File: src/rtl/mbist_march_ctrl.sv
// March C- memory BIST sequencer for a single-port RAM with a 1-cycle read.
// Owns the memory while running, records the first mismatch, then hands the memory back.
module mbist_march_ctrl #(
   parameter int addr = 3,
   parameter int data = 8
) (
   input  logic            clk,
   input  logic            rst,
   input  logic            start,
   input  logic [data-1:0] mem_dout,
   output logic            test_mode,
   output logic            mbist_rd,
   output logic            mbist_wr,
   output logic [addr-1:0] mbist_addr,
   output logic [data-1:0] mbist_din,
   output logic            busy,
   output logic            done,
   output logic            fail,
   output logic [addr-1:0] fail_addr,
   output logic [2:0]      fail_element
);

   typedef enum logic [2:0] {
      IDLE, WR0, RD, WR, RDF, CMPF, DONE
   } state_t;

   localparam logic [addr-1:0] top_a = '1;

   state_t          state_q, state_d;
   logic [addr-1:0] a_q, a_d;
   logic [2:0]      el_q, el_d;
   logic            fail_q, fail_d;
   logic [addr-1:0] fa_q, fa_d;
   logic [2:0]      fe_q, fe_d;
   logic [data-1:0] din_q;
   logic [data-1:0] wdata;
   logic [data-1:0] rd_exp;
   logic [data-1:0] wr_bg;
   logic            mism;
   logic            last;
   logic            up;

   always_ff @(posedge clk or posedge rst) begin
      if (rst) begin
         state_q <= IDLE;
         a_q     <= '0;
         el_q    <= '0;
         fail_q  <= 1'b0;
         fa_q    <= '0;
         fe_q    <= '0;
         din_q   <= '0;
      end else begin
         state_q <= state_d;
         a_q     <= a_d;
         el_q    <= el_d;
         fail_q  <= fail_d;
         fa_q    <= fa_d;
         fe_q    <= fe_d;
         din_q   <= mbist_din;
      end
   end

   // E2/E4 read back ones; odd elements write ones.
   assign rd_exp = (el_q == 3'd2 || el_q == 3'd4) ? '1 : '0;
   assign wr_bg  = el_q[0] ? '1 : '0;
   assign up     = (el_q < 3'd3);
   assign last   = up ? (a_q == top_a) : (a_q == '0);

   always_comb begin
      state_d   = state_q;
      a_d       = a_q;
      el_d      = el_q;
      fail_d    = fail_q;
      fa_d      = fa_q;
      fe_d      = fe_q;
      test_mode = 1'b0;
      busy      = 1'b0;
      done      = 1'b0;
      mbist_rd  = 1'b0;
      mbist_wr  = 1'b0;
      wdata     = '0;
      mism      = 1'b0;
      unique case (state_q)
         IDLE, DONE: begin
            done = (state_q == DONE);
            if (start) begin
               state_d = WR0;
               a_d     = '0;
               el_d    = '0;
               fail_d  = 1'b0;
               fa_d    = '0;
               fe_d    = '0;
            end
         end
         WR0: begin
            test_mode = 1'b1;
            busy      = 1'b1;
            mbist_wr  = 1'b1;
            if (a_q == top_a) begin
               state_d = RD;
               el_d    = 3'd1;
               a_d     = '0;
            end else begin
               a_d = a_q + 1'b1;
            end
         end
         RD: begin
            test_mode = 1'b1;
            busy      = 1'b1;
            mbist_rd  = 1'b1;
            state_d   = WR;
         end
         WR: begin
            test_mode = 1'b1;
            busy      = 1'b1;
            mbist_wr  = 1'b1;
            wdata     = wr_bg;
            mism      = (mem_dout != rd_exp);
            state_d   = RD;
            if (last) begin
               unique case (el_q)
                  3'd1: begin
                     el_d = 3'd2;
                     a_d  = '0;
                  end
                  3'd2, 3'd3: begin
                     el_d = el_q + 3'd1;
                     a_d  = top_a;
                  end
                  default: begin
                     state_d = RDF;
                     el_d    = 3'd5;
                     a_d     = top_a;
                  end
               endcase
            end else if (up) begin
               a_d = a_q + 1'b1;
            end else begin
               a_d = a_q - 1'b1;
            end
         end
         RDF: begin
            test_mode = 1'b1;
            busy      = 1'b1;
            mbist_rd  = 1'b1;
            state_d   = CMPF;
         end
         CMPF: begin
            test_mode = 1'b1;
            busy      = 1'b1;
            mism      = (mem_dout != '0);
            if (a_q == '0) begin
               state_d = DONE;
            end else begin
               state_d = RDF;
               a_d     = a_q - 1'b1;
            end
         end
         default: state_d = IDLE;
      endcase
      if (mism && !fail_q) begin
         fail_d = 1'b1;
         fa_d   = a_q;
         fe_d   = el_q;
      end
   end

   // Write data is only driven in write cycles; otherwise it holds.
   assign mbist_din    = mbist_wr ? wdata : din_q;
   assign mbist_addr   = a_q;
   assign fail         = fail_q;
   assign fail_addr    = fa_q;
   assign fail_element = fe_q;

endmodule

File: config.mk
export PLATFORM = ihp-sg13g2
export DESIGN_NAME = mbist_march_ctrl
export DESIGN_NICKNAME = d
export VERILOG_FILES = /design/src/rtl/mbist_march_ctrl.sv
export SDC_FILE = /design/constraint.sdc
export NUM_CORES = 1
export LEC_CHECK = 0
export ABC_AREA = 1
export BUFFER_PORTS_ARGS = -buffer_cell sg13g2_buf_2
export CAP_MARGIN = 20
export CORE_ASPECT_RATIO = 0.9
export CORE_MARGIN = 18
export CORE_UTILIZATION = 35
export DETAILED_ROUTE_END_ITERATION = 8
export HOLD_SLACK_MARGIN = 0.1
export PLACE_DENSITY_LB_ADDON = 0.25
export SETUP_SLACK_MARGIN = 0.02
export SYNTH_ARGS = -nofsm -noshare
export SYNTH_HDL_FRONTEND = slang
export SYNTH_SLANG_ARGS = --single-unit
File: constraint.sdc
create_clock -name clk -period 1.15 [get_ports clk]
set_input_delay 0.1725 -clock clk [delete_from_list [all_inputs] [get_ports clk]]
set_output_delay 0.1725 -clock clk [all_outputs]
set_load 0.03 [all_outputs]
==> flow_metrics.tcl, run 1 <==
set metrics [dict create \
    drive_gt1_share_pct 28.98 \
    rsz0062_at_grt "true" \
    core_area_um2 6532 \
    crit_type "register to output pin" \
    final_nets 258 \
    ys_warn_count 1 \
    synthCells 173 \
    tap-cell-count 0 \
    clk_pin_slew_ns 0.05 \
    drv_fanout 0 \
    drv_cap 0 \
    h-tree-depth 2 \
    p_clk_share_pct 7.7 \
    comb_power_share_pct 51.1 \
    critPathBufInv 3 \
    setup_violations 0 \
    leakage_uw 0.2264 \
    ys_seq_area_share_pct 49.51 \
    worst_path_most_repeated_cell "nand2_2" \
    muxShareOfSynthArea_pct 0 \
    vias_per_cell 5.302 \
    cts-root-buf "buf_4" \
    grt_max_degree 9 \
    fin_crit_sh_pct 97.46 \
    wl_metal3_um 2130 \
    power_density_nw_per_um2 1417 \
    ys_types 18 \
    drc_errors 0 \
    dr_total_vias 1299 \
    io_pins 34 \
    finClkSkew_ns 0.005281 \
    diodes 0 \
    clock_latency_ns 0.19 \
    cts_tree "built" \
    synthesis.area_um2 2375 \
    port_buffers 33 \
    p_sw_share_pct 39.16 \
    tightest_slew_ns 0.2216 \
    finalHoldViolations 0 \
    relSlewSlack_pct 91.16 \
    holdBufCountCts 0 \
    wl_per_cell_um 19.39 \
    power.internal_uw 2641 \
    fp.dieW_um 122.8 \
    postLayoutCoreUtil_pct 46.92 \
    cp-startpoint "state_q[2]" \
    grt_overflow 0 \
    drt-metal2-wl_um 2574 \
    period_needed_ns 1.121 \
    ir_worst_vdd_mv 19.04 \
    slowest_delay_ns 0.21 \
    synth_compound_area_share_pct 12.91 \
    area_growth_pct 29.03 \
    dieHeight_um 114.2 \
    cp-end-kind "output pin" \
    synth_fp_nets 184 \
    switchingPower_uw 1700 \
    critPathTopFamily "buffers and inverters" \
    power_frac_seq_pct 41.2 \
    drtIter0Drc 75 \
    wl_metal4_um 44 \
    crit_fanout 8 \
    cts.path.max_buffers 2 \
    cpMaxStageDelayCell "dfrbpq_2" \
    grt.total_usage_pct 4.680 \
    initial_core_util_pct 36.36 \
    die_area_um2 14020 \
    grt_pass1_vias 1349 \
    ys_ff_latch 24 \
    synth-xor-area-share_pct 0 \
    arrival_ns 0.95 \
    crit_chain "inv_4 > nand2_2 > nor2_2 > nand2_2 > buf_8 > o21ai_1 > buf_2" \
    startpoint_type "register" \
    synth_comb_area_leader "simple AND/OR/NAND/NOR gates" \
    postRouteAntennaNets 0 \
    first_pass_iters 4 \
    instances_no_fill 245 \
    avgSynthCellArea_um2 13.73 \
    postRouteWirelength_um 4750 \
    gp_congestion 0.4763 \
    synth-simple-area-share_pct 30.10 \
    status "finished, final reports clean" \
    required_ns 0.98 \
    dpl.hpwl_um 3603 \
    clkSinkCount 24 \
    grt_pass1_wl_um 7473 \
    numCtsBuffers 5 \
    hold_path.class "input pin to async pin" \
    antenna_found_initial 0 \
    max_freq_ghz 0.8923 \
    rows 20 \
    slew_viol_final 0 \
    place_inst 217 \
    worstReg2RegStart "state_q[2]" \
]
[through the flow]
| stage | instance area (um^2) | power [uW] | hold WS, ns | TNS, ns | setup WS, ns |
|---|---|---|---|---|---|
| 2_1_floorplan | 2375 | 3095 | 0.2976 | 0 | 0.05466 |
| 3_3_place_gp | 2758 | 3721 | 0.2853 | -0.02888 | -0.02291 |
| 3_5_place_dp | 2758 | 3715 | 0.2821 | 0 | 0.01164 |
| 4_1_cts | 2899 | 4135 | 0.2504 | 0 | 0.02278 |
| 5_1_grt | 3065 | 4633 | 0.2702 | -0.4323 | -0.06364 |
| 6_report | 3065 | 4341 | 0.2608 | 0 | 0.02926 |
[Yosys cell counts, drive strengths merged]
cell,count,share of area (%)
inv,28,6.9
a22oi,2,0.91
nor2b,5,2.4
dfrbpq,24,50
nand2b,1,0.38
a21o,1,0.53
buf,2,0.61
nand2,40,13
nand3b,2,1.1
a21oi,7,2.7
nand3,17,6.5
o21ai,23,8.8
nor2,20,6.6
and2,1,0.38
[layout by cell type (no fill, tap or decap), drive strengths merged, types with 2 or more instances in the layout]
master and count:
nand3b 2, nand3 17, dfrbpq 24, inv 28
buf 74, nor2 20, a21oi 7, nand2 40
nor2b 5, o21ai 23, a22oi 2
[final cells by class]
class | instances | area, um^2
fill | 424 | 3467
sequential | 24 | 1187
multi-input combinational | 119 | 1058
timing repair buffer | 69 | 582.4
inverter | 28 | 165.1
clock buffer | 5 | 72.58
[routing by layer]
layer   share of wire, %  GRT usage, %
Metal3                45         7.773
Metal4              0.93             0
Metal5                 0             0
Metal2                54         11.53
[path summary, 6_finish.rpt]
| path | endpoint | slack (ns) | cells past startpoint |
|---|---|---|---|
| min | el_q[2] | 0.26 | 2 |
| max | mbist_din[0] | 0.03 | 7 |
| min reg2reg | fail_element[0] | 0.29 | 2 |
| min in group clk | fail_element[0] | 0.29 | 2 |
| max reg2reg | el_q[2] | 0.07 | 10 |
| max in group asynchronous | fail_addr[1] | 0.59 | 3 |
[worst reg2reg max path, stage by stage (launching register included)]
cell	delay (ns)
dfrbpq_2	0.22
inv_4	0.04
nand2_2	0.05
buf_1	0.10
nor2_1	0.04
nand2_1	0.06
nor2b_2	0.11
nand2_1	0.06
nor2b_2	0.13
nand3b_1	0.11
o21ai_1	0.05
[logic make-up (layout without fill, tap and decap cells)]
family | count (synthesis) | in the layout
flip-flops | 24 | 24
buffers and inverters | 30 | 102
AND/OR/NAND/NOR | 86 | 86
AO/OA/AOI/OAI | 33 | 33
[state kept, by name, summed over array words and instances (netlist names)]
register / cells
din_q: 8
el_q: 3
fail_addr: 3
fail_element: 3
mbist_addr: 3
state_q: 3
fail: 1
[power by group through the flow]
| stage | sequential (uW) | combinational (uW) | clock, uW |
|---|---|---|---|
| detailed placement | 1790 | 1930 | 0 |
| CTS | 1780 | 2010 | 346 |
| global placement | 1790 | 1940 | 0 |
| finish | 1790 | 2220 | 334 |
| floorplan | 1900 | 1190 | 0 |
| global route | 1820 | 2430 | 383 |
[repair_timing]
item / in CTS / in global routing
pin swaps: 1 / 5
resized for setup: 7 / 14
setup buffers: 6 / 19
cloned: 0 / 0
setup endpoints to repair: 12 / 21
(Power assumes the default switching activity.)
==> run 2, diff against run 1 <==
Settings changed: GPL_TIMING_DRIVEN set to 0.
==> flow_metrics.tcl, run 2 (same netlist as run 1, synthesis figures left out) <==
set metrics [dict create \
    status "finished, final reports clean" \
    comb_power_share_pct 51.6 \
    setup_ws_ns 0.02541 \
    setup_violations 0 \
    max_freq_ghz 0.8892 \
    startpoint_type "register" \
    critPathBufInv 2 \
    power_frac_seq_pct 40.8 \
    cpMaxStageDelayCell "dfrbpq_2" \
    worst_path_most_repeated_cell "nand2_2" \
    port_buffers 33 \
    p_sw_share_pct 38.79 \
    first_pass_iters 4 \
    grt_overflow 0 \
    diodes 0 \
    tap-cell-count 0 \
    required_ns 0.98 \
    dieHeight_um 114.2 \
    tightest_slew_ns 0.2210 \
    postRouteAntennaNets 0 \
    relSlewSlack_pct 91.18 \
    ir_worst_vdd_mv 16.99 \
    initial_core_util_pct 36.36 \
    dp_slack_ns -0.06376 \
    gp_congestion 0.4747 \
    rsz0062_at_grt "true" \
    cts.path.max_buffers 2 \
    regMostFlops "din_q" \
    drtIter0Drc 69 \
    clk_pin_slew_ns 0.04 \
    p_clk_share_pct 7.6 \
    cts_tree "built" \
    final_common_cell "buf_2" \
    grt_pass1_vias 1262 \
    dpl.hpwl_um 3469 \
    leakage_uw 0.2267 \
    drv_fanout 0 \
    crit_chain "inv_4 > nand2_2 > nor2_2 > nand2_2 > o21ai_1 > buf_2" \
    wl_metal3_um 2127 \
    io_pins 34 \
    clkSinkCount 24 \
    num-fill-cells 422 \
    critPathTopFamily "simple AND/OR/NAND/NOR gates" \
    core_area_um2 6532 \
    area_growth_pct 30.40 \
    slew_viol_final 0 \
    grt_pass1_wl_um 7358 \
    h-tree-depth 2 \
    cp-end-kind "output pin" \
    finClkSkew_ns 0.004176 \
    largest_reg_flops 8 \
    most-common-layout-cells "buf_2 (34), buf_1 (32), nand2_1 (25)" \
    hold_path.class "input pin to async pin" \
    fin_crit_sh_pct 97.79 \
    rows 20 \
    postRouteWirelength_um 4890 \
    power.internal_uw 2723 \
    slowest_delay_ns 0.20 \
    finalHoldViolations 0 \
    power_density_nw_per_um2 1437 \
    wl_per_cell_um 19.96 \
    postLayoutCoreUtil_pct 47.42 \
    final_nets 258 \
    crit_fanout 8 \
    period_needed_ns 1.125 \
    die_area_um2 14020 \
    crit_type "register to output pin" \
    grt.total_usage_pct 4.673 \
    grt_max_degree 9 \
    drc_errors 0 \
    arrival_ns 0.95 \
    dr_total_vias 1317 \
    cts-root-buf "buf_4" \
    wl_metal4_um 107 \
    vias_per_cell 5.376 \
    drive_gt1_share_pct 31.02 \
    antenna_found_initial 0 \
    switchingPower_uw 1726 \
    clock_latency_ns 0.19 \
    holdBufCountCts 0 \
    numCtsBuffers 5 \
    drt-metal2-wl_um 2655 \
    fp.dieW_um 122.8 \
    drv_cap 0 \
]
==> run 2: what timing repair did <==
action | in CTS | in global routing
gates resized for setup | 14 | 16
setup buffers | 13 | 17
endpoints found under the hold margin | 0 | 0
setup endpoints to repair | 19 | 22
pin swaps | 4 | 7
==> run 2: per-layer routing <==
| metal | track usage (%) | share of wire (%) | vias up |
|---|---|---|---|
| Metal3 | 7.475 | 43 | 26 |
| Metal5 | 0 | 0 | - |
| Metal2 | 11.92 | 54 | 570 |
| Metal1 | - | - | 721 |
| Metal4 | 0 | 2.2 | 0 |
==> run 2: final timing paths <==
check / startpoint / end / slack [ns] / cells after the start
max: state_q[2] / mbist_din[7] / 0.03 / 6
min: rst / fail_element[0] / 0.23 / 2
min reg2reg: fail_element[0] / fail_element[0] / 0.30 / 2
max reg2reg: mbist_addr[0] / mbist_addr[0] / 0.05 / 8
min in group clk: fail_element[0] / fail_element[0] / 0.30 / 2
max in group asynchronous: rst / fail_addr[0] / 0.37 / 4
==> run 2: power by group through the flow <==
stage	Clock, uW	Sequential [uW]	Combinational (uW)
finish	338	1810	2300
floorplan	0	1900	1190
global route	378	1840	2540
global placement	0	1810	1840
CTS	343	1810	2080
detailed placement	0	1810	1860
==> run 2: metrics by stage <==
step	hold slack [ns]	cells	total power, uW	TNS, ns	cell area [um^2]
after floorplan	0.2976	173	3095	0	2375
after global placement	0.2842	206	3648	-0.5195	2674
after detailed placement	0.2851	210	3667	-0.4526	2703
after CTS	0.2412	228	4230	0	2923
after global routing	0.2314	245	4761	-0.4142	3097
final	0.2312	245	4450	0	3097
==> run 2: final cells by class <==
| type | instances | area (um^2) | share of cell area (%) |
|---|---|---|---|
| multi-input combinational | 119 | 1065 | 34.39 |
| buffer | 2 | 30.84 | 0.9959 |
| timing repair buffer | 67 | 571.5 | 18.45 |
| clock buffer | 5 | 72.58 | 2.343 |
| inverter | 28 | 166.9 | 5.390 |
| sequential | 24 | 1190 | 38.43 |
==> run 3, diff against run 2 <==
Settings changed: MAX_ROUTING_LAYER set to Metal4.
==> flow_metrics.tcl, run 3 (same netlist as run 1, synthesis figures left out) <==
set metrics [dict create \
    cts.path.max_buffers 2 \
    final_common_cell "buf_2" \
    finalPower_uw 4342 \
    wl_metal3_um 2105 \
    required_ns 0.98 \
    regMostFlops "din_q" \
    rsz0062_at_grt "true" \
    drv_fanout 0 \
    place_inst 210 \
    power_density_nw_per_um2 1435 \
    worstReg2RegStart "state_q[2]" \
    die_area_um2 14020 \
    clock_latency_ns 0.19 \
    finClkSkew_ns 0.004811 \
    core_area_um2 6532 \
    grtUsagemetal4_pct 0 \
    max_freq_ghz 0.8883 \
    postRouteAntennaNets 0 \
    relSlewSlack_pct 91.19 \
    tap-cell-count 0 \
    drive_gt1_share_pct 28.03 \
    port_buffers 33 \
    clkSinkCount 24 \
    grt_pass1_wl_um 7365 \
    h-tree-depth 2 \
    vias_per_cell 5.515 \
    initial_core_util_pct 36.36 \
    holdBufCountCts 0 \
    num-fill-cells 421 \
    drt-metal2-wl_um 2480 \
    clk_pin_slew_ns 0.04 \
    drc_errors 0 \
    period_needed_ns 1.126 \
    startpoint_type "register" \
    arrival_ns 0.95 \
    fp.dieW_um 122.8 \
    grt_pass1_vias 1274 \
    regArea_um2 1187 \
    diodes 0 \
    cts-root-buf "buf_4" \
    numCtsBuffers 5 \
    fin_crit_sh_pct 97.89 \
    status "finished, final reports clean" \
    slew_viol_final 0 \
    leakage_uw 0.2309 \
    cp-startpoint "state_q[2]" \
    drtIter0Drc 73 \
    wl_metal4_um 147 \
    gp_congestion 0.5874 \
    grt_overflow 0 \
    dpl.hpwl_um 3469 \
    rows 20 \
    cts_tree "built" \
    hold_path.class "input pin to async pin" \
    ir_worst_vdd_mv 17.50 \
    grt_use_metal2_pct 11.63 \
    drv_cap 0 \
    cp-end-kind "output pin" \
    hold_ws_ns 0.2340 \
    grt.total_usage_pct 6.579 \
    multi_input_area_um2 1043 \
    io_pins 34 \
    antenna_found_initial 0 \
    first_pass_iters 4 \
    grt_busiest_layer "Metal2" \
    most-common-layout-cells "buf_2 (33), nand2_1 (31), buf_1 (27)" \
    crit_fanout 8 \
    grt.metal3_usage_pct 7.648 \
    setup_violations 0 \
    grt_max_degree 9 \
    area_growth_pct 27.43 \
    tightest_slew_ns 0.2210 \
    dieHeight_um 114.2 \
    crit_type "register to output pin" \
    dr_total_vias 1318 \
    wl_per_cell_um 19.81 \
    finalHoldViolations 0 \
    instances_no_fill 239 \
    largest_reg_flops 8 \
    postRouteWirelength_um 4734 \
    final_nets 252 \
]
-- run 3: cell count changes in the layout (fill, tap and decap cells not counted), sizes merged --
| cell | previous run | this run |
|---|---|---|
| buf | 74 | 68 |
-- run 3: final cells by class --
cell class / instances / area share, %
inverters: 28 / 5.516
repair buffers: 61 / 17.39
multi-input cells: 119 / 34.47
clock buffers: 5 / 2.398
plain buffers: 2 / 1.019
flip-flops and latches: 24 / 39.21
-- run 3: repair_timing --
action / CTS / global route
gates resized for setup: 14 / 7
pin swaps: 4 / 2
endpoints found under the setup margin: 19 / 22
setup buffers: 13 / 11
-- run 3: layer usage --
metal / part of all wire, % / up-vias
Metal5: 0 / -
Metal3: 44 / 32
Metal1: - / 709
Metal2: 52 / 577
Metal4: 3.1 / 0
-- run 3: path summary, 6_finish.rpt --
kind	to	slack, ns	depth (start not counted)
setup / recovery	mbist_din[7]	0.02	6
hold / removal	fail_element[0]	0.23	2
setup reg to reg	mbist_addr[1]	0.03	9
hold reg to reg	fail_element[0]	0.29	2
max in group asynchronous	fail_addr[0]	0.36	4
min in group clk	fail_element[0]	0.29	2
-- run 3: stage by stage --
step / TNS, ns / worst slack (ns) / util, % / area, um^2
floorplan: 0 / 0.05466 / - / 2375
global placement: -0.5195 / -0.07010 / 40.94 / 2674
detailed placement: -0.4526 / -0.06376 / 41.39 / 2703
CTS: 0 / 0.003187 / 44.75 / 2923
global route: -0.7748 / -0.06250 / 46.33 / 3026
finish: 0 / 0.02425 / 46.33 / 3026
-- run 3: worst max-delay path: stages (launching register included) --
cell and delay (ns):
dfrbpq_2 0.20, inv_4 0.03, nand2_2 0.07, nor2_2 0.09
nand2_2 0.14, o21ai_1 0.09, buf_2 0.15
-- run 3: where the power goes --
part / internal [uW] / switching (uW)
registers: 1640 / 175
logic: 859 / 1340
clock network: 160 / 174
total: 2660 / 1680
